This run uses the ASAP7 PDK with modified .lib files. The gates' delay, capacitance and power values were changed, so the results differ from those of the original ASAP7. The other PDK files (.lef, .gds, wire RC) are unchanged.

--- src/rtl/dmem_arbiter.sv ---
// rtl/dmem_arbiter.sv - two-port arbiter sharing the single-port data memory
module dmem_arbiter #(
  parameter int DMEM_WORDS = 1024,
  parameter int FIXED_PRIO = 0
) (
  input  logic        clk,
  input  logic        reset,
  input  logic        p0_valid,
  output logic        p0_ready,
  input  logic [31:0] p0_addr,
  input  logic        p0_we,
  input  logic [31:0] p0_wdata,
  input  logic [3:0]  p0_wstrb,
  output logic        p0_rsp_valid,
  output logic [31:0] p0_rsp_rdata,
  output logic        p0_rsp_err,
  input  logic        p1_valid,
  output logic        p1_ready,
  input  logic [31:0] p1_addr,
  input  logic        p1_we,
  input  logic [31:0] p1_wdata,
  input  logic [3:0]  p1_wstrb,
  output logic        p1_rsp_valid,
  output logic [31:0] p1_rsp_rdata,
  output logic        p1_rsp_err,
  output logic        mem_en,
  output logic        mem_we,
  output logic [29:0] mem_addr,
  output logic [31:0] mem_wdata,
  output logic [3:0]  mem_wstrb,
  input  logic [31:0] mem_rdata
);

  typedef enum logic [1:0] {
    ST_IDLE = 2'd0,
    ST_CMD  = 2'd1,
    ST_RESP = 2'd2
  } state_t;

  localparam logic [30:0] WORD_LIMIT = 31'(DMEM_WORDS);

  state_t      state_q;
  logic        ptr_q;
  logic        owner_q;
  logic        we_q;
  logic        oor_q;
  logic        mem_en_q;
  logic        mem_we_q;
  logic [3:0]  mem_wstrb_q;
  logic [29:0] mem_addr_q;
  logic [31:0] mem_wdata_q;
  logic [1:0]  rsp_valid_q;
  logic        rsp_err_q;
  logic        rsp_read_q;

  logic        can_accept;
  logic        prefer1;
  logic        pick0;
  logic        pick1;
  logic        acc0;
  logic        acc1;
  logic        acc;
  logic [31:0] sel_addr;
  logic        sel_we;
  logic [31:0] sel_wdata;
  logic [3:0]  sel_wstrb;
  logic        sel_oor;
  logic        unused_addr_lsbs;

  // Byte offset bits never select a word.
  assign unused_addr_lsbs = ^{p0_addr[1:0], p1_addr[1:0]};

  // Arbitration: a lone requester wins; on a tie the pointer (or fixed port 0) decides.
  always_comb begin
    can_accept = reset && (state_q != ST_CMD);
    prefer1    = (FIXED_PRIO == 0) && ptr_q;
    pick0      = p0_valid && (!p1_valid || !prefer1);
    pick1      = p1_valid && !pick0;
    acc0       = can_accept && pick0;
    acc1       = can_accept && pick1;
    acc        = acc0 || acc1;
    sel_addr   = acc1 ? p1_addr  : p0_addr;
    sel_we     = acc1 ? p1_we    : p0_we;
    sel_wdata  = acc1 ? p1_wdata : p0_wdata;
    sel_wstrb  = acc1 ? p1_wstrb : p0_wstrb;
    sel_oor    = ({1'b0, sel_addr[31:2]} >= WORD_LIMIT);
  end

  assign p0_ready = acc0;
  assign p1_ready = acc1;

  // Controller: latch the winning command, run one memory cycle, then pulse the response.
  always_ff @(posedge clk) begin
    if (!reset) begin
      state_q     <= ST_IDLE;
      ptr_q       <= 1'b0;
      owner_q     <= 1'b0;
      we_q        <= 1'b0;
      oor_q       <= 1'b0;
      mem_en_q    <= 1'b0;
      mem_we_q    <= 1'b0;
      mem_wstrb_q <= 4'b0;
      mem_addr_q  <= 30'b0;
      mem_wdata_q <= 32'b0;
      rsp_valid_q <= 2'b00;
      rsp_err_q   <= 1'b0;
      rsp_read_q  <= 1'b0;
    end else begin
      case (state_q)
        ST_IDLE, ST_RESP: begin
          rsp_valid_q <= 2'b00;
          rsp_err_q   <= 1'b0;
          rsp_read_q  <= 1'b0;
          if (acc) begin
            state_q     <= ST_CMD;
            owner_q     <= acc1;
            ptr_q       <= acc0;
            we_q        <= sel_we;
            oor_q       <= sel_oor;
            mem_en_q    <= !sel_oor;
            mem_we_q    <= sel_we && !sel_oor;
            mem_wstrb_q <= (sel_we && !sel_oor) ? sel_wstrb : 4'b0;
            mem_addr_q  <= sel_addr[31:2];
            mem_wdata_q <= sel_wdata;
          end else begin
            state_q <= ST_IDLE;
          end
        end
        ST_CMD: begin
          state_q     <= ST_RESP;
          mem_en_q    <= 1'b0;
          mem_we_q    <= 1'b0;
          mem_wstrb_q <= 4'b0;
          rsp_valid_q <= owner_q ? 2'b10 : 2'b01;
          rsp_err_q   <= oor_q;
          rsp_read_q  <= !we_q && !oor_q;
        end
        default: state_q <= ST_IDLE;
      endcase
    end
  end

  // Strobes are forced low while reset is held, even before the reset edge lands.
  assign mem_en    = reset && mem_en_q;
  assign mem_we    = reset && mem_we_q;
  assign mem_wstrb = reset ? mem_wstrb_q : 4'b0;
  assign mem_addr  = mem_addr_q;
  assign mem_wdata = mem_wdata_q;

  // Read data passes straight through from the synchronous memory during the response cycle.
  assign p0_rsp_valid = reset && rsp_valid_q[0];
  assign p1_rsp_valid = reset && rsp_valid_q[1];
  assign p0_rsp_err   = p0_rsp_valid && rsp_err_q;
  assign p1_rsp_err   = p1_rsp_valid && rsp_err_q;
  assign p0_rsp_rdata = (p0_rsp_valid && rsp_read_q) ? mem_rdata : 32'h0;
  assign p1_rsp_rdata = (p1_rsp_valid && rsp_read_q) ? mem_rdata : 32'h0;

endmodule
--- config.mk ---
export PLATFORM = asap7
export DESIGN_NAME = dmem_arbiter
export DESIGN_NICKNAME = d
export VERILOG_FILES = /design/src/rtl/dmem_arbiter.sv
export SDC_FILE = /design/constraint.sdc
export NUM_CORES = 1
export LEC_CHECK = 0
export BUFFER_PORTS_ARGS = -buffer_cell BUFx2_ASAP7_75t_R
export CAP_MARGIN = 20
export CORE_MARGIN = 2
export CORE_UTILIZATION = 43
export CORNER = WC
export DETAILED_ROUTE_END_ITERATION = 10
export GPL_TIMING_DRIVEN = 1
export PLACE_DENSITY = 0.8
export SLEW_MARGIN = 20
export SYNTH_ARGS = -nofsm -noshare
export SYNTH_HDL_FRONTEND = slang
export SYNTH_SLANG_ARGS = --single-unit
export TNS_END_PERCENT = 10
export WC_NLDM_LIB_FILES = /design/modified/asap7sc7p5t_AO_RVT_SS_nldm_211120.lib /design/modified/asap7sc7p5t_INVBUF_RVT_SS_nldm_220122.lib /design/modified/asap7sc7p5t_OA_RVT_SS_nldm_211120.lib /design/modified/asap7sc7p5t_SIMPLE_RVT_SS_nldm_211120.lib /design/modified/asap7sc7p5t_SEQ_RVT_SS_nldm_220123.lib
--- constraint.sdc ---
# times in ps, capacitances in fF
create_clock -name clk -period 450 [get_ports clk]
set_input_delay 135 -clock clk [delete_from_list [all_inputs] [get_ports clk]]
set_output_delay 135 -clock clk [all_outputs]
set_load 0.5 [all_outputs]
--- asap7_excerpts/config.mk ---
# From asap7/config.mk (excerpt)
# A value set with ?= is a default, which the design's own settings replace.
export DONT_USE_CELLS          = *x1p*_ASAP7* *xp*_ASAP7*
export DONT_USE_CELLS          += SDF* ICG*
export PLACE_DENSITY ?= 0.60
export MIN_ROUTING_LAYER       ?= M2
export MIN_CLK_ROUTING_LAYER   ?= M4
export MAX_ROUTING_LAYER       ?= M7
--- asap7_excerpts/tech.lef ---
# From asap7/lef/asap7_tech_1x_201209.lef (excerpt)
LAYER M2
  TYPE ROUTING ;
  DIRECTION HORIZONTAL ;
  WIDTH 0.018 ;
  PITCH 0.045 0.036 ;
END M2
LAYER M3
  TYPE ROUTING ;
  DIRECTION VERTICAL ;
  PITCH 0.036 ;
  WIDTH 0.018 ;
END M3
LAYER M4
  TYPE ROUTING ;
  DIRECTION HORIZONTAL ;
  PITCH 0.048 ;
  WIDTH 0.024 ;
END M4
LAYER M5
  TYPE ROUTING ;
  DIRECTION VERTICAL ;
  PITCH 0.048 ;
  WIDTH 0.024 ;
END M5
LAYER M6
  TYPE ROUTING ;
  DIRECTION HORIZONTAL ;
  PITCH 0.064 ;
  WIDTH 0.032 ;
END M6
LAYER M7
  TYPE ROUTING ;
  DIRECTION VERTICAL ;
  PITCH 0.064 ;
  WIDTH 0.032 ;
  TYPE ROUTING ;
  DIRECTION VERTICAL ;
END M7
# From asap7/lef/asap7sc7p5t_28_R_1x_220121a.lef (excerpt)
SITE asap7sc7p5t
  CLASS CORE ;
  SIZE 0.054 BY 0.270 ;
END asap7sc7p5t
--- asap7_excerpts/setRC.tcl ---
# From asap7/setRC.tcl (excerpt)
# Resistance in kohm and capacitance in fF, per um of wire. Final timing uses extracted values instead.
set_layer_rc -layer M2 -resistance 4.62311E-02 -capacitance 1.84542E-01
set_layer_rc -layer M3 -resistance 3.63251E-02 -capacitance 1.53955E-01
set_layer_rc -layer M4 -resistance 2.03083E-02 -capacitance 1.89434E-01
set_layer_rc -layer M5 -resistance 1.93005E-02 -capacitance 1.71593E-01
set_layer_rc -layer M6 -resistance 1.18619E-02 -capacitance 1.76146E-01
set_layer_rc -layer M7 -resistance 1.25311E-02 -capacitance 1.47030E-01
set_wire_rc -signal -resistance 3.23151E-02 -capacitance 1.73323E-01
set_wire_rc -clock -resistance 5.13971E-02 -capacitance 1.44549E-01
--- asap7_excerpts/modified/cells.lib ---
/* Modified .lib (not the original ASAP7 values) */
/* An excerpt, not the whole library; the values are the modified ones that the flow read. It holds,
   for a selection of cell families, the type with the most total area after synthesis of run 1. It
   also covers part of the worst setup path after layout of run 1. Some of that path's arcs have
   their delay table, with only the index points near the path's slews and loads. Further tables are
   examples, with their first few index points only. Units and nominal conditions, the same in each
   file, are given once. Other cells, attributes and tables are omitted. */
/* /design/modified/asap7sc7p5t_AO_RVT_SS_nldm_211120.lib (modified) */
library (asap7sc7p5t_AO_RVT_SS_nldm_211120) {
  delay_model : table_lookup;
  capacitive_load_unit (1,ff);
  leakage_power_unit : "1pW";
  time_unit : "1ps";
  voltage_unit : "1V";
  nom_voltage : 0.63;
  lu_table_template (delay_template_7x7_x1) {
    variable_1 : input_net_transition;
    variable_2 : total_output_net_capacitance;
  }
  cell (AO21x1_ASAP7_75t_R) {
    area : 0.08748;
    leakage_power () {
      value : 1164.77;
    }
    pin (Y) {
      direction : output;
      function : "(A1 * A2) + (B)";
      timing () {
        related_pin : "A1";
        timing_sense : positive_unate;
        timing_type : combinational;
        cell_rise (delay_template_7x7_x1) {
          index_1 ("5, 10");
          index_2 ("0.72, 1.44, 2.88");
          values ( \
            "24.5304, 29.7503, 39.3674", \
            "25.7857, 31.0087, 40.6244" \
          );
        }
      }
    }
    pin (A1) {
      direction : input;
      capacitance : 0.514506;
    }
    pin (A2) {
      direction : input;
      capacitance : 0.528252;
    }
    pin (B) {
      direction : input;
      capacitance : 0.529141;
    }
  }
}
/* /design/modified/asap7sc7p5t_INVBUF_RVT_SS_nldm_220122.lib (modified) */
library (asap7sc7p5t_INVBUF_RVT_SS_nldm_211120) {
  lu_table_template (delay_template_7x7_x1) {
    variable_1 : input_net_transition;
    variable_2 : total_output_net_capacitance;
  }
  power_lut_template (power_template_7x7_x1) {
    variable_1 : input_transition_time;
    variable_2 : total_output_net_capacitance;
  }
  cell (BUFx2_ASAP7_75t_R) {
    area : 0.0729;
    leakage_power () {
      value : 1338.99;
    }
    pin (Y) {
      direction : output;
      function : "A";
      timing () {
        related_pin : "A";
        timing_sense : positive_unate;
        timing_type : combinational;
        cell_fall (delay_template_7x7_x1) {
          index_1 ("10, 20, 40");
          index_2 ("1.44, 2.88, 5.76");
          values ( \
            "24.9409, 28.8782, 35.6024", \
            "28.0146, 31.9659, 38.6811", \
            "33.9908, 37.9487, 44.6372" \
          );
        }
      }
      internal_power () {
        related_pin : "A";
        rise_power (power_template_7x7_x1) {
          index_1 ("5, 10, 20");
          index_2 ("1.44, 2.88");
          values ( \
            "0.116394, 0.121695", \
            "0.114785, 0.119909", \
            "0.111245, 0.115586" \
          );
        }
      }
    }
    pin (A) {
      direction : input;
      capacitance : 0.562215;
    }
  }
  cell (BUFx6f_ASAP7_75t_R) {
    area : 0.1458;
    pin (Y) {
      direction : output;
      function : "A";
      timing () {
        related_pin : "A";
        timing_sense : positive_unate;
        timing_type : combinational;
        cell_fall (delay_template_7x7_x1) {
          index_1 ("20, 40");
          index_2 ("2.88, 5.76, 11.52");
          values ( \
            "24.487, 27.3636, 32.1624", \
            "30.3355, 33.2318, 38.0054" \
          );
        }
      }
    }
    pin (A) {
      direction : input;
      capacitance : 1.24236;
    }
  }
  cell (INVx1_ASAP7_75t_R) {
    area : 0.04374;
    leakage_power () {
      value : 912.234;
    }
    pin (Y) {
      direction : output;
      function : "!A";
    }
    pin (A) {
      direction : input;
      capacitance : 0.613492;
    }
  }
  cell (INVx2_ASAP7_75t_R) {
    area : 0.05832;
    pin (Y) {
      direction : output;
      function : "!A";
      timing () {
        related_pin : "A";
        timing_sense : negative_unate;
        timing_type : combinational;
        cell_fall (delay_template_7x7_x1) {
          index_1 ("20, 40");
          index_2 ("1.44, 2.88, 5.76");
          values ( \
            "9.50175, 12.5969, 17.8584", \
            "12.8155, 17.1244, 23.6326" \
          );
        }
      }
    }
    pin (A) {
      direction : input;
      capacitance : 1.17592;
    }
  }
}
/* /design/modified/asap7sc7p5t_OA_RVT_SS_nldm_211120.lib (modified) */
library (asap7sc7p5t_OA_RVT_SS_nldm_211120) {
  lu_table_template (delay_template_7x7_x1) {
    variable_1 : input_net_transition;
    variable_2 : total_output_net_capacitance;
  }
  power_lut_template (power_template_7x7_x1) {
    variable_1 : input_transition_time;
    variable_2 : total_output_net_capacitance;
  }
  cell (OA211x2_ASAP7_75t_R) {
    area : 0.11664;
    leakage_power () {
      value : 1503.96;
    }
    pin (Y) {
      direction : output;
      function : "(A1 * B * C) + (A2 * B * C)";
      timing () {
        related_pin : "A1";
        timing_sense : positive_unate;
        timing_type : combinational;
        cell_rise (delay_template_7x7_x1) {
          index_1 ("5, 10, 20");
          index_2 ("1.44, 2.88");
          values ( \
            "46.5357, 54.5608", \
            "48.2423, 56.2478", \
            "51.8847, 59.9135" \
          );
        }
      }
      internal_power () {
        related_pin : "C";
        when : "(!A1 * A2 * B)";
        rise_power (power_template_7x7_x1) {
          index_1 ("5, 10");
          index_2 ("1.44, 2.88");
          values ( \
            "0.131226, 0.134665", \
            "0.130609, 0.134058" \
          );
        }
      }
    }
    pin (A1) {
      direction : input;
      capacitance : 0.429892;
    }
    pin (A2) {
      direction : input;
      capacitance : 0.457333;
    }
    pin (B) {
      direction : input;
      capacitance : 0.346695;
    }
    pin (C) {
      direction : input;
      capacitance : 0.356398;
    }
  }
}
/* /design/modified/asap7sc7p5t_SIMPLE_RVT_SS_nldm_211120.lib (modified) */
library (asap7sc7p5t_SIMPLE_RVT_SS_nldm_211120) {
  lu_table_template (delay_template_7x7_x1) {
    variable_1 : input_net_transition;
    variable_2 : total_output_net_capacitance;
  }
  cell (AND2x2_ASAP7_75t_R) {
    area : 0.08748;
    leakage_power () {
      value : 1603.51;
    }
    pin (Y) {
      direction : output;
      function : "(A * B)";
      timing () {
        related_pin : "B";
        timing_sense : positive_unate;
        timing_type : combinational;
        cell_fall (delay_template_7x7_x1) {
          index_1 ("10, 20, 40");
          index_2 ("1.44, 2.88");
          values ( \
            "29.2294, 33.7915", \
            "32.6973, 37.2571", \
            "39.6825, 44.1588" \
          );
        }
      }
    }
    pin (A) {
      direction : input;
      capacitance : 0.53252;
    }
    pin (B) {
      direction : input;
      capacitance : 0.583562;
    }
  }
  cell (NAND2x1_ASAP7_75t_R) {
    area : 0.08748;
    leakage_power () {
      value : 877.114;
    }
    pin (Y) {
      direction : output;
      function : "(!A) + (!B)";
    }
    pin (A) {
      direction : input;
      capacitance : 0.961895;
    }
    pin (B) {
      direction : input;
      capacitance : 0.961422;
    }
  }
  cell (NAND2x2_ASAP7_75t_R) {
    area : 0.1458;
    pin (Y) {
      direction : output;
      function : "(!A) + (!B)";
      timing () {
        related_pin : "B";
        timing_sense : negative_unate;
        timing_type : combinational;
        cell_rise (delay_template_7x7_x1) {
          index_1 ("10, 20");
          index_2 ("1.44, 2.88");
          values ( \
            "19.4989, 26.2874", \
            "24.2578, 30.8195" \
          );
        }
      }
    }
    pin (A) {
      direction : input;
      capacitance : 1.86287;
    }
    pin (B) {
      direction : input;
      capacitance : 1.98739;
    }
  }
  cell (NOR2x1_ASAP7_75t_R) {
    area : 0.08748;
    leakage_power () {
      value : 1298.43;
    }
    pin (Y) {
      direction : output;
      function : "(!A * !B)";
    }
    pin (A) {
      direction : input;
      capacitance : 0.893195;
    }
    pin (B) {
      direction : input;
      capacitance : 0.907871;
    }
  }
  cell (NOR2x2_ASAP7_75t_R) {
    area : 0.1458;
    pin (Y) {
      direction : output;
      function : "(!A * !B)";
      timing () {
        related_pin : "B";
        timing_sense : negative_unate;
        timing_type : combinational;
        cell_fall (delay_template_7x7_x1) {
          index_1 ("20, 40, 80");
          index_2 ("1.44, 2.88");
          values ( \
            "20.6064, 25.6401", \
            "27.4085, 34.3075", \
            "37.0474, 46.6789" \
          );
        }
      }
    }
    pin (A) {
      direction : input;
      capacitance : 1.71962;
    }
    pin (B) {
      direction : input;
      capacitance : 1.83086;
    }
  }
  cell (OR4x1_ASAP7_75t_R) {
    area : 0.10206;
    leakage_power () {
      value : 1022.62;
    }
    pin (Y) {
      direction : output;
      function : "(A) + (B) + (C) + (D)";
      timing () {
        related_pin : "A";
        timing_sense : positive_unate;
        timing_type : combinational;
        cell_rise (delay_template_7x7_x1) {
          index_1 ("5, 10");
          index_2 ("0.72, 1.44");
          values ( \
            "19.3332, 24.2272", \
            "21.2126, 26.1075" \
          );
        }
      }
    }
    pin (A) {
      direction : input;
      capacitance : 0.47089;
    }
    pin (B) {
      direction : input;
      capacitance : 0.433398;
    }
    pin (C) {
      direction : input;
      capacitance : 0.429975;
    }
    pin (D) {
      direction : input;
      capacitance : 0.446204;
    }
  }
}
/* /design/modified/asap7sc7p5t_SEQ_RVT_SS_nldm_220123.lib (modified) */
library (asap7sc7p5t_SEQ_RVT_SS_nldm_220123) {
  lu_table_template (delay_template_7x7) {
    variable_1 : input_net_transition;
    variable_2 : total_output_net_capacitance;
  }
  power_lut_template (passive_power_template_7x1) {
    variable_1 : input_transition_time;
  }
  cell (DFFHQNx1_ASAP7_75t_R) {
    area : 0.2916;
    leakage_power () {
      value : 3022.31;
    }
    pin (QN) {
      direction : output;
      function : "IQN";
      timing () {
        related_pin : "CLK";
        timing_sense : non_unate;
        timing_type : rising_edge;
        cell_rise (delay_template_7x7) {
          index_1 ("10, 20, 40, 80");
          index_2 ("0.72, 1.44");
          values ( \
            "64.3375, 71.2862", \
            "67.6864, 74.6307", \
            "73.8733, 80.8171", \
            "83.2741, 90.2445" \
          );
        }
      }
    }
    pin (CLK) {
      direction : input;
      capacitance : 0.451104;
      internal_power () {
        when : "(!D * !QN)";
        fall_power (passive_power_template_7x1) {
          index_1 ("5, 10, 20");
          values ( \
            "0.442276, 0.440215, 0.4362" \
          );
        }
      }
    }
    pin (D) {
      direction : input;
      capacitance : 0.529973;
    }
    ff (IQN,IQNN) {
      clocked_on : "CLK";
      next_state : "!D";
    }
  }
}
Results with the modified .lib:
; After elaboration in Yosys (flattened, before gate mapping)
; Cells that the tools add are included.
[word_totals]
reg_bits = 78
input_bits = 174
output_inout_bits = 138
elab_cells = 66
[classes]
order_cmp = 1
n_eq_ne = 4
n_mux = 20
n_reduce_logical = 28
[ops]
columns = operator, count
row1 = 32-bit 2-to-1 mux, 4
row2 = "30-bit by 11-bit >= comparator with 1-bit output, second input constant", 1
row3 = 4-bit 2-to-1 mux, 4
row4 = 1-bit logical AND, 15
row5 = 1-bit case mux with 2 select lines, 4
row6 = 2-bit case mux with 2 select lines, 2
row7 = 4-bit case mux with 2 select lines, 1
row8 = 1-bit logical NOT, 6
row9 = 1-bit 2-to-1 mux, 4
row10 = 2-bit AND reduction, 2
row11 = "2-bit by 1-bit equality test with 1-bit output, second input constant", 1
row12 = "2-bit equality test, second input constant", 1
row13 = 2-bit logical NOT, 1
row14 = 1-bit logical OR, 2
row15 = 2-bit 2-to-1 mux, 1
row16 = "2-bit by 1-bit != test with 1-bit output, second input constant", 1
row17 = "2-bit != test, second input constant", 1
row18 = 2-bit nonzero test, 1
row19 = 2-bit OR reduction, 1

; Logic depth before layout (Yosys ltp)
; Gate-level depths: netlist of run 1.
[depth]
depth_word = 13
depth_mapped = 10
ltp_nobuf = 7

; Worst setup path before layout of run 1
; No wires, ideal clock.
[synth_path]
path_type = input to output
startpoint = input reset
endpoint = output p0_rsp_rdata[10]
t_arrival_ps = 341.2
t_required_ps = 315.0
setup_slack_ps = -26.2
cell_stages = 5
n_path_buf = 2
path_cell_list = BUFx3 > NAND2x1 > NOR2x1 > BUFx2 > AND2x2
[synth_between]
elab_chain_cells = 3
[synth_lines]
columns = element, line
row1 = "start, declared", 7  ; input logic reset,
row2 = 1-bit logical AND, 151  ; assign p0_rsp_valid = reset && rsp_valid_q[0];
row3 = 1-bit logical AND, 155  ; assign p0_rsp_rdata = (p0_rsp_valid && rsp_read_q) ? mem_rdata : 32'h0;
row4 = 32-bit 2-to-1 mux, 155
row5 = "end, declared", 15  ; output logic [31:0] p0_rsp_rdata,
; Every way passes these cells.

; Worst setup path in the final report of run 1
[layout_path]
startpoint = register rsp_valid_q[1]
endpoint = output p1_rsp_rdata[31]
[layout_between]
elab_chain_cells = 3
[layout_lines]
columns = element, line
row1 = "start, declared", 52  ; logic [1:0] rsp_valid_q;
row2 = "start signal, assigned", 134  ; rsp_valid_q <= owner_q ? 2'b10 : 2'b01;
row3 = 1-bit logical AND, 152  ; assign p1_rsp_valid = reset && rsp_valid_q[1];
row4 = 1-bit logical AND, 156  ; assign p1_rsp_rdata = (p1_rsp_valid && rsp_read_q) ? mem_rdata : 32'h0;
row5 = 32-bit 2-to-1 mux, 156
row6 = "end, declared", 24  ; output logic [31:0] p1_rsp_rdata,
; Every way passes these cells.

; Use of the excerpt's cells after synthesis of run 1
[synth_cells_by_type]
columns = lib_cell, count, total_area_um2
row1 = DFFHQNx1, 78, 22.745
row2 = BUFx2, 116, 8.456
row3 = OA211x2, 66, 7.698
row4 = AND2x2, 75, 6.561
row5 = AO21x1, 71, 6.211
row6 = NAND2x1, 68, 5.949
row7 = INVx1, 78, 3.412
row8 = OR4x1, 6, 0.612
row9 = BUFx6f, 3, 0.437
row10 = NOR2x1, 5, 0.437
row11 = NAND2x2, 1, 0.146
row12 = INVx2, 1, 0.058
row13 = other types (11), 103, 9.637
row14 = total, 671, 72.361

; Slew, load and delay along the final worst setup path of run 1
; Extracted parasitics: loads include the wires, and delays are computed at the effective capacitance, not at the whole load.
[layout_launch]
path_type = register to output
launch_clock_arrival_ps = 78.6
[layout_arcs]
columns = lib_cell, pins, edges, wire_delay_in_ps, input_transition_ps, load_cap_fF, arc_delay_ps, t_out_ps
row1 = DFFHQNx1, CLK -> QN, rise -> rise, 0.0, 31.0, 1.20, 75.7, 154.4
row2 = INVx2, A -> Y, rise -> fall, 0.1, 31.9, 2.63, 14.5, 169.0
row3 = NAND2x2, B -> Y, fall -> rise, 0.2, 15.7, 2.75, 28.1, 197.3
row4 = NOR2x2, B -> Y, rise -> fall, 0.3, 42.0, 1.31, 27.2, 224.9
row5 = BUFx6f, A -> Y, fall -> fall, 0.1, 37.5, 8.93, 34.6, 259.5
row6 = BUFx6f, A -> Y, fall -> fall, 1.1, 20.8, 5.41, 27.0, 287.7
row7 = AND2x2, B -> Y, fall -> fall, 0.5, 14.5, 0.91, 29.1, 317.3
row8 = BUFx2, A -> Y, fall -> fall, 0.1, 12.3, 0.85, 24.0, 341.4
[layout_capture]
t_arrival_ps = 341.5
t_required_ps = 315.0
setup_slack_ps = -26.5

Results with the modified .lib:
==> impl_results.md, run 1 <==
- Result of the run: finished, violations left
- Violated checks: negative setup slack
- Most repeated cell in the gate-level netlist after synthesis: BUFx2_ASAP7_75t_R
- Overall via count from detail_route: around 6.5k
- Number of global-route vias before repair: 6020
- Synth warn: 1
- Clock transition at the registers of the reported paths: 32 ps
- CTS tree: done
- Total GRT Usage: 0.0879
- Sequential cell area fraction in the yosys report: 0.314
- Post-Route Hold Slack: 91.3 ps
- Required time reported for the critical path endpoint: between 300 and 400 ps
- Total of hold buffers inserted after clock tree synthesis: 0
- Worst-Margin Slew: 107 ps
- Clock Path Buffers: 2
- Total Power Consumption: 395 uW
- Layout area overhead: 33.7%
- Proportion of register bits with asynchronous set or reset after synthesis: 0
- Post-route setup slack: -26.5 ps
- Core Area: 164 sq um
- CTS root buffer: BUFx4_ASAP7_75t_R
- Overall die area: 288 sq um
- 1st-pass router iterations: 3
- Highest fanout seen on the critical path: 6
- Tcrit/Tclk final: 1.06
- Max Cap Violations: 0
- Die span in y: 17.0 microns
- Highest Clock Rate: 2100 MHz
- Kind of end point of the critical path: output pin
- Total of buffers placed on input and output ports: 307
- Number of H-tree branching levels: 3
- Layout cell share with drive strength beyond 1: 0.579
- Power Dens Cells: 4090 nW/um^2
- Maximum number of pins on one net before global-route repair: 67
- Routed length per instance: 2.21 microns
- Initial core utilization: 0.442
- Vias per cell: 6.38
- Area share of the leading cell type in the synthesized netlist: 0.314
- Dominant register cell in the synthesized netlist: DFFHQNx1_ASAP7_75t_R
- Data arrival time of the critical path: 342 ps
- Post-layout nets: 1097
- Cell row count: 47
- Syn Std Cell Area: 72.4 sq um
- Final Max Tran Viols: 0
- Average footprint of a synthesized cell: 0.108 sq um
- Worst setup skew after layout: roughly 4.7 ps
- Number of antenna diodes: 0
- Total CTS buffers: 9
- GR Overflow Total: 0
- Area occupied by registers: about 23 sq um
- Total clock sinks: 78
- Wire length on M2: 734 microns
- Peak supply drop: 0.00129 V
- Setup repair after global routing missed its margin: true
- Total routed wirelength: 2260 microns
- Area of the multi-input gates: 37.4 sq um
- Dpl hpwl: 1810 microns
- I/O pin total: between 300 and 400
- Static Leak: 1120 nW
- Wire length of the first global-routing pass: 3190 microns
- Final cell count without fillers: 1022
- Number of cells in the design after placement: between 900 and 1k
- M3 wire length: 865 microns
- Final weighted congestion of routability-driven global placement: 0.594
- Setup slack at placement: -34.6 ps
- Leading area contributor after synthesis: DFFHQNx1_ASAP7_75t_R
- Number of synthesized register bits: 78
- Final count of negative-setup-slack endpoints: 66
- Synthesized instance count: 671
- Number of library cell types mapped by synthesis: 23
- Min Clock Period, post-route: 477 ps
- Kind of path behind the tightest hold check: register to register
- Hold Fails Final Rpt: 0
- Worst-skew pair later-pin latency: 79 ps
- Width of the die: between 15 and 20 microns
- Fillers: 911
- CP Class: register to output pin
- Most area-consuming cells after synthesis: DFFHQNx1_ASAP7_75t_R, BUFx2_ASAP7_75t_R, OA211x2_ASAP7_75t_R
- Detailed router's first-iteration violation count: 134
- Post-detailed-route DRC marker count: 0
- Worst-case headroom to the max-slew limit: 0.667
- Top post-synthesis cells by count: BUFx2_ASAP7_75t_R, DFFHQNx1_ASAP7_75t_R, INVx1_ASAP7_75t_R
- Type of element launching the critical path: register
- M4 routed WL: 386 microns
- Synthesized net count: 845
- Final antenna-violating net count: 0
## layout make-up
cell class	instances	share of cell area
repair buffers	365	0.294
clock inverters	4	0.00347
inverters	80	0.0369
clock buffers	12	0.0152
well taps	94	0.0283
flip-flops and latches	78	0.235
multi-input cells	389	0.387
## layout by cell type, fill, tap and decap left out, types with 3 or more instances in the layout
master and count:
OA21x2_ASAP7_75t_R 4, AND3x1_ASAP7_75t_R 72, DFFHQNx1_ASAP7_75t_R 78, INVx2_ASAP7_75t_R 3, BUFx6f_ASAP7_75t_R 13, BUFx3_ASAP7_75t_R 19, OA211x2_ASAP7_75t_R 66, NAND2x1_ASAP7_75t_R 66
INVx1_ASAP7_75t_R 76, OAI21x1_ASAP7_75t_R 5, AND2x4_ASAP7_75t_R 9, BUFx2_ASAP7_75t_R 329, AND2x2_ASAP7_75t_R 67, AO21x1_ASAP7_75t_R 71, OR5x1_ASAP7_75t_R 4, AO32x1_ASAP7_75t_R 6
NAND2x2_ASAP7_75t_R 3, OR4x1_ASAP7_75t_R 6, INVx4_ASAP7_75t_R 3, NOR2x1_ASAP7_75t_R 3, BUFx4_ASAP7_75t_R 9
## state kept, by name, indices dropped and copies added (netlist names)
name and count:
state_q 2, rsp_read_q 1, rsp_err_q 1, prefer1 1
mem_wdata 32, mem_we_q 1, we_q 1, mem_addr 30
mem_en_q 1, mem_wstrb_q 4, oor_q 1, rsp_valid_q 2
owner_q 1
## kinds of logic after synthesis
family / synth area share
simple gates: 0.289
buf+inv: 0.178
compound gates: 0.219
flops: 0.314
## report_power, final
part	leakage (nW)	internal (mW)	total (mW)	switching, mW
clock	25.1	0.0436	0.103	0.0593
sequential	206	0.174	0.183	0.00881
combinational	892	0.0601	0.109	0.0484
## routing by layer
metal | vias to the layer above | global-route usage | share of wire
M1 | 2648 | - | -
M2 | 3159 | 0.168 | 0.32
M3 | 532 | 0.149 | 0.38
M4 | 183 | 0.0547 | 0.17
M5 | 2 | 0.0676 | 0.12
M6 | 0 | 0 | 0
M7 | - | 0 | 0
## worst paths after layout
kind / start / to / slack (ps) / cells past startpoint
worst max-delay path: rsp_valid_q[1] / p1_rsp_rdata[31] / -27 / 7
worst min-delay path: mem_wstrb_q[0] / mem_wstrb_q[0] / 91 / 2
worst max register to register: prefer1 / mem_wdata[3] / 26 / 7
worst min register to register: mem_wstrb_q[0] / mem_wstrb_q[0] / 91 / 2
## critical path: stages (launching register included)
cell and delay, ps:
DFFHQNx1_ASAP7_75t_R 76, INVx2_ASAP7_75t_R 15, NAND2x2_ASAP7_75t_R 28, NOR2x2_ASAP7_75t_R 27, BUFx6f_ASAP7_75t_R 35, BUFx6f_ASAP7_75t_R 27, AND2x2_ASAP7_75t_R 29, BUFx2_ASAP7_75t_R 24
## metrics by stage
step | util | TNS, ps | instance area, sq um
after floorplan | - | -110 | 72.8
after global placement | 0.565 | -3624 | 92.6
after detailed placement | 0.565 | -3630 | 92.6
after CTS | 0.581 | -1537 | 95.1
after global routing | 0.591 | -2374 | 96.7
final | 0.591 | -1391 | 96.7
## timing repair
item | in CTS | in global routing
cloned | 1 | 5
setup buffers | 5 | 3
gates resized for setup | 9 | 30
pin swaps | 6 | 4
endpoints found under the hold margin | 0 | 0
endpoints found under the setup margin | 71 | 66
No activity file was read; power rests on OpenSTA's default activity.
==> inputs of run 2 (changes only) <==
--- a/config.mk
+++ b/config.mk
@@ -13,6 +13,7 @@
 export DETAILED_ROUTE_END_ITERATION = 10
 export GPL_TIMING_DRIVEN = 1
 export PLACE_DENSITY = 0.8
+export REMOVE_ABC_BUFFERS = 1
 export SLEW_MARGIN = 20
 export SYNTH_ARGS = -nofsm -noshare
 export SYNTH_HDL_FRONTEND = slang
Results with the modified .lib:
==> run 2 against run 1 <==
The run still ends with negative setup slack unresolved. Sequential power about the same. Combinational power is essentially flat. Wire length is 3.1% lower. Hold slack got worse by 0.35 ps.
==> impl_results.md, run 2 (synthesis gave the netlist of run 1 again) <==
- Required time reported for the critical path endpoint: 315 ps
- Number of H-tree branching levels: 3
- I/O pin total: 312
- Total clock sinks: between 70 and 80
- Dpl hpwl: 1780 microns
- 1st-pass router iterations: 4
- Layout area overhead: 31.3%
- Width of the die: 17.0 microns
- End point of the critical path: p1_rsp_rdata[24]
- Peak supply drop: 0.00153 V
- Highest fanout seen on the critical path: 8
- Worst-case headroom to the max-slew limit: 0.580
- Crit path launch: reset
- Kind of path behind the tightest hold check: register to register
- Total GRT Usage: 0.0886
- M4 routed WL: 371 microns
- Static Leak: 1070 nW
- Die span in y: 17.0 microns
- Final count of negative-setup-slack endpoints: 69
- Overall die area: between 200 and 300 sq um
- Wire length on M2: 736 microns
- Overall via count from detail_route: 6446
- Total negative slack: -1506 ps
- GR Overflow Total: 0
- Hold Fails Final Rpt: 0
- Number of cells in the design after placement: between 900 and 1k
- Total of buffers placed on input and output ports: 307
- Total routed wirelength: 2190 microns
- Initial core utilization: 0.442
- Routed length per instance: 2.16 microns
- Data arrival time of the critical path: 346 ps
- Total of hold buffers inserted after clock tree synthesis: 0
- Worst r2r dst: mem_wstrb_q[3]
- CTS tree: done
- Number of antenna diodes: 0
- Number of global-route vias before repair: between 5k and 6k
- Setup slack at placement: -48.8 ps
- Max Cap Violations: 0
- Number of cells on the worst reg-to-reg path: 8
- Result of the run: finished, violations left
- Post-route setup slack: -30.6 ps
- Critical R2R Launch: state_q[1]
- Final cell count without fillers: 1016
- Clock transition at the registers of the reported paths: between 20 and 30 ps
- Core Area: 164 sq um
- Tcrit/Tclk final: 1.07
- Clock Path Buffers: 2
- Post-detailed-route DRC marker count: 0
- Min Clock Period, post-route: 481 ps
- Wire length of the first global-routing pass: 3230 microns
- Worst setup skew after layout: just under 5 ps
- Detailed router's first-iteration violation count: around 130
- Flop-to-flop setup slack: around 27 ps
- Worst-Margin Slew: 135 ps
- Layout cell share with drive strength beyond 1: 0.575
- CTS root buffer: BUFx4_ASAP7_75t_R
- Kind of end point of the critical path: output pin
- Total CTS buffers: 9
- CP Class: input port to output pin
- M3 wire length: 894 microns
- Worst-skew pair later-pin latency: 77 ps
- Final Max Tran Viols: 0
- Leading cell types in the layout, fill and taps excluded: BUFx2_ASAP7_75t_R, DFFHQNx1_ASAP7_75t_R, INVx1_ASAP7_75t_R, AND2x2_ASAP7_75t_R, AND3x1_ASAP7_75t_R
- Most frequent standard cell in the layout excluding fill and tap cells: BUFx2_ASAP7_75t_R
- Power Dens Cells: 4080 nW/um^2
- Number of flip-flops in the largest register: 32
- Maximum number of pins on one net before global-route repair: 48
- Highest Clock Rate: 2080 MHz
- Final weighted congestion of routability-driven global placement: 0.579
- Post-Route Hold Slack: just over 90 ps
- Total Power Consumption: a little under 400 uW
- Type of element launching the critical path: input port
- Setup repair after global routing missed its margin: true
- Vias per cell: 6.34
- Post-layout nets: 1093
- Final antenna-violating net count: 0
- Cell row count: 47
- Violated checks: negative setup slack
## run 2: cell types whose count changed in the layout (fill, tap and decap cells not counted), sizes merged
cell,before,now
BUF,377,375
INV,84,80
## run 2: what timing repair did
| item | 4_1_cts | 5_1_grt |
|---|---|---|
| pin swaps | 6 | 0 |
| endpoints found under the setup margin | 72 | 70 |
| setup buffers | 8 | 0 |
| cloned | 3 | 0 |
| resized for setup | 17 | 1 |
## run 2: area by class of cell
type	count	area, sq um
Tap cell	94	2.74
Timing Repair Buffer	361	27.4
Multi-Input combinational cell	389	36.9
Clock buffer	14	1.65
Sequential cell	78	22.7
Fill cell	934	68.8
Inverter	80	3.57
## run 2: worst min path at each step
| stage | startpoint | slack [ps] | endpoint | cells after the start |
|---|---|---|---|---|
| 2_1_floorplan | mem_wstrb_q[2] | 89 | mem_wstrb_q[2] | 2 |
| 3_3_place_gp | mem_wstrb_q[3] | 90 | mem_wstrb_q[3] | 2 |
| 3_5_place_dp | mem_wstrb_q[2] | 91 | mem_wstrb_q[2] | 2 |
| 4_1_cts | mem_wstrb_q[2] | 91 | mem_wstrb_q[2] | 2 |
| 5_1_grt | reset | 91 | prefer1 | 2 |
| 6_report | mem_wstrb_q[1] | 91 | mem_wstrb_q[1] | 2 |
## run 2: report_power, final
part | total, mW | internal, mW | switching [mW] | leakage (nW)
clock | 0.0962 | 0.0441 | 0.0520 | 20.3
combinational | 0.109 | 0.0595 | 0.0483 | 843
sequential | 0.183 | 0.174 | 0.00864 | 206
## run 2: stage by stage
step	util	instance area [sq um]
CTS	0.580	95.0
global placement	0.562	92.0
detailed placement	0.562	92.0
finish	0.580	95.0
floorplan	-	63.0
global route	0.580	95.0
## run 2: worst max-delay path, cell delays in order
cell and delay (ps):
BUFx4f_ASAP7_75t_R 26, NAND2x2_ASAP7_75t_R 36, NOR2x2_ASAP7_75t_R 46, BUFx10_ASAP7_75t_R 45, AND2x2_ASAP7_75t_R 29, BUFx2_ASAP7_75t_R 24
## run 2: per-layer routing
layer / part of all wire / up-vias / global-route usage
M7: 0 / - / 0
M6: 0 / 0 / 0
M5: 0.087 / 0 / 0.0396
M4: 0.17 / 184 / 0.0701
M3: 0.41 / 462 / 0.157
M2: 0.34 / 3162 / 0.172
M1: - / 2638 / -
==> inputs of run 3 (changes only) <==
--- a/config.mk
+++ b/config.mk
@@ -5,6 +5,7 @@
 export SDC_FILE = /design/constraint.sdc
 export NUM_CORES = 1
 export LEC_CHECK = 0
+export ABC_AREA = 1
 export BUFFER_PORTS_ARGS = -buffer_cell BUFx2_ASAP7_75t_R
 export CAP_MARGIN = 20
 export CORE_MARGIN = 2
@@ -12,7 +13,7 @@
 export CORNER = WC
 export DETAILED_ROUTE_END_ITERATION = 10
 export GPL_TIMING_DRIVEN = 1
-export PLACE_DENSITY = 0.8
+export PLACE_DENSITY = 0.79
 export REMOVE_ABC_BUFFERS = 1
 export SLEW_MARGIN = 20
 export SYNTH_ARGS = -nofsm -noshare
Results with the modified .lib:
==> run 3 against run 2 <==
The flow still finishes with violations (negative setup slack). Sequential cell count is the same. Highest routed layer unchanged. Die area is 3.4% higher. Critical endpoint is now p0_ready. Sequential share of layout area shrank 1.0 points. Fmax up 6.6%.
==> impl_results.md, run 3 <==
- Dpl hpwl: 1890 microns
- Worst-Margin Slew: 192 ps
- Post-Place Cell Area: 95.1 sq um
- Final count of negative-setup-slack endpoints: 2
- Type of element launching the critical path: register
- Xor and xnor area share after synthesis: 0
- Hold Fails Final Rpt: 0
- Peak supply drop: 0.00146 V
- Total of buffers placed on input and output ports: 307
- Proportion of register bits with asynchronous set or reset after synthesis: 0
- Violated checks: negative setup slack
- Layout area overhead: 31.4%
- Main combinational cell family by area after synthesis: simple AND/OR/NAND/NOR gates
- Most frequent standard cell in the layout excluding fill and tap cells: BUFx2_ASAP7_75t_R
- Maximum number of pins on one net before global-route repair: 70
- Synth warn: 1
- Area share of the leading cell type in the synthesized netlist: 0.301
- Cell row count: 48
- Number of antenna diodes: 0
- Dominant register cell in the synthesized netlist: DFFHQNx1_ASAP7_75t_R
- Die span in y: 17.3 microns
- Synthesized instance count: ~700
- Total GRT Usage: 0.0930
- Overall die area: 298 sq um
- Width of the die: 17.3 microns
- Power Dens Cells: approximately 4600 nW/um^2
- Clock Path Buffers: 2
- Total clock sinks: 78
- Number of H-tree branching levels: 3
- Data arrival time of the critical path: 316 ps
- Detailed router's first-iteration violation count: 98
- Routed length per instance: between 2 and 2.5 microns
- Tcrit/Tclk final: 1.00
- Average footprint of a synthesized cell: roughly 0.11 sq um
- GR Overflow Total: 0
- I/O pin total: 312
- Highest Clock Rate: 2220 MHz
- Post-layout nets: between 1k and 1.5k
- Sequential cell area fraction in the yosys report: 0.301
- Final Max Tran Viols: 0
- Result of the run: finished, violations left
- Post-detailed-route DRC marker count: 0
- Min Clock Period, post-route: 451 ps
- Total routed wirelength: between 2000 and 2500 microns
- Post-route setup slack: -0.827 ps
- CP Class: register to output pin
- Fillers: 995
- Most area-consuming cells after synthesis: DFFHQNx1_ASAP7_75t_R, AND3x1_ASAP7_75t_R, OA211x2_ASAP7_75t_R
- Layout cell share with drive strength beyond 1: 0.550
- Number of global-route vias before repair: 6393
- Max Cap Violations: 0
- Static Leak: 1110 nW
- Leading area contributor after synthesis: DFFHQNx1_ASAP7_75t_R
- Finished Cell Area: slightly below 100 sq um
- Top post-synthesis cells by count: AND3x1_ASAP7_75t_R, INVx1_ASAP7_75t_R, DFFHQNx1_ASAP7_75t_R
- Overall via count from detail_route: 6747
- CTS root buffer: BUFx4_ASAP7_75t_R
- CTS tree: done
- Leading cell types in the layout, fill and taps excluded: BUFx2_ASAP7_75t_R, AND3x1_ASAP7_75t_R, INVx1_ASAP7_75t_R, DFFHQNx1_ASAP7_75t_R, OA211x2_ASAP7_75t_R
- Required time reported for the critical path endpoint: 315 ps
- Final weighted congestion of routability-driven global placement: 0.575
- Syn Std Cell Area: 75.6 sq um
- Total Power Consumption: approximately 450 uW
- Clock transition at the registers of the reported paths: about 35 ps
- Worst setup skew after layout: 5.62 ps
- Worst-case headroom to the max-slew limit: 0.401
- Vias per cell: 6.40
- Total CTS buffers: 9
- Final antenna-violating net count: 0
- Total of hold buffers inserted after clock tree synthesis: 0
- Most repeated cell in the gate-level netlist after synthesis: AND3x1_ASAP7_75t_R
- Highest fanout seen on the critical path: 13
- Core Area: approximately 170 sq um
- 1st-pass router iterations: 4
- Worst-skew pair later-pin latency: between 80 and 90 ps
- Setup repair after global routing missed its margin: true
- Number of synthesized register bits: between 70 and 80
- Compound-cell area share of the yosys netlist: 0.190
- Number of flip-flops in the largest register: 32
- Simple-gate portion of the synthesized area: 0.305
- Kind of end point of the critical path: output pin
- Kind of path behind the tightest hold check: register to register
- Arithmetic-cell share of the synthesized area counting full adders, half adders and majority gates: 0
- Initial core utilization: 0.442
- Wire length of the first global-routing pass: 3530 microns
- Number of library cell types mapped by synthesis: 23
## run 3: cell families (layout without fill, tap and decap cells)
kind of cell    after synthesis  after routing
compound gates              124            124
flops                        78             78
buf+inv                     226            494
simple gates                262            262
## run 3: power by group
part	switching [mW]	internal (mW)	total, mW
clock network	0.0632	0.0355	0.0987
registers	0.00566	0.186	0.192
logic	0.0761	0.0849	0.162
total	0.145	0.307	0.453
## run 3: routing by layer
metal	up-vias	routed length, microns	track usage
M1	2736	-	-
M6	0	0	0
M5	0	235	0.0617
M3	488	967	0.160
M2	3363	845	0.180
M4	160	348	0.0614
M7	-	0	0
## run 3: worst paths after layout
kind	startpoint	endpoint	slack [ps]	cells after the start
max	state_q[0]	p0_ready	-0.8	6
min	owner_q	rsp_valid_q[0]	91	1
max reg2reg	state_q[0]	mem_we_q	3	11
min reg2reg	owner_q	rsp_valid_q[0]	91	1
## run 3: critical path, stage by stage (launching register included)
cell	delay [ps]
DFFHQNx1_ASAP7_75t_R	79
INVx1_ASAP7_75t_R	21
AOI21x1_ASAP7_75t_R	19
BUFx6f_ASAP7_75t_R	29
BUFx6f_ASAP7_75t_R	29
AND2x2_ASAP7_75t_R	34
BUFx2_ASAP7_75t_R	24
## run 3: final cells by class
cell class                 count  area (sq um)  area share
clock buffer                  10          1.09      0.0110
timing repair buffer         373          29.8       0.300
timing repair inverter         1        0.0583    0.000587
multi-input combinational    386          37.6       0.378
sequential                    78          22.7       0.229
inverter                     104          4.65      0.0468
tap                           96          2.80      0.0282
clock inverter                 6         0.554     0.00558
## run 3: through the flow
step | setup TNS [ps] | std cells | utilization | worst slack, ps | hold WS [ps]
floorplan | -41305 | 568 | - | -573 | 87.2
global placement | -4759 | 1023 | 0.557 | -81.2 | 87.8
detailed placement | -4897 | 1023 | 0.557 | -82.3 | 90.5
CTS | -2.59 | 1044 | 0.573 | -2.31 | 90.5
global route | -87.3 | 1054 | 0.581 | -16.4 | 94.0
finish | -1.28 | 1054 | 0.581 | -0.827 | 90.8
## run 3: repair_timing
| item | in CTS | in global routing |
|---|---|---|
| setup endpoints to repair | 66 | 85 |
| gates resized for setup | 28 | 8 |
| pin swaps | 11 | 7 |
| gates cloned | 4 | 3 |
| setup buffers | 1 | 5 |
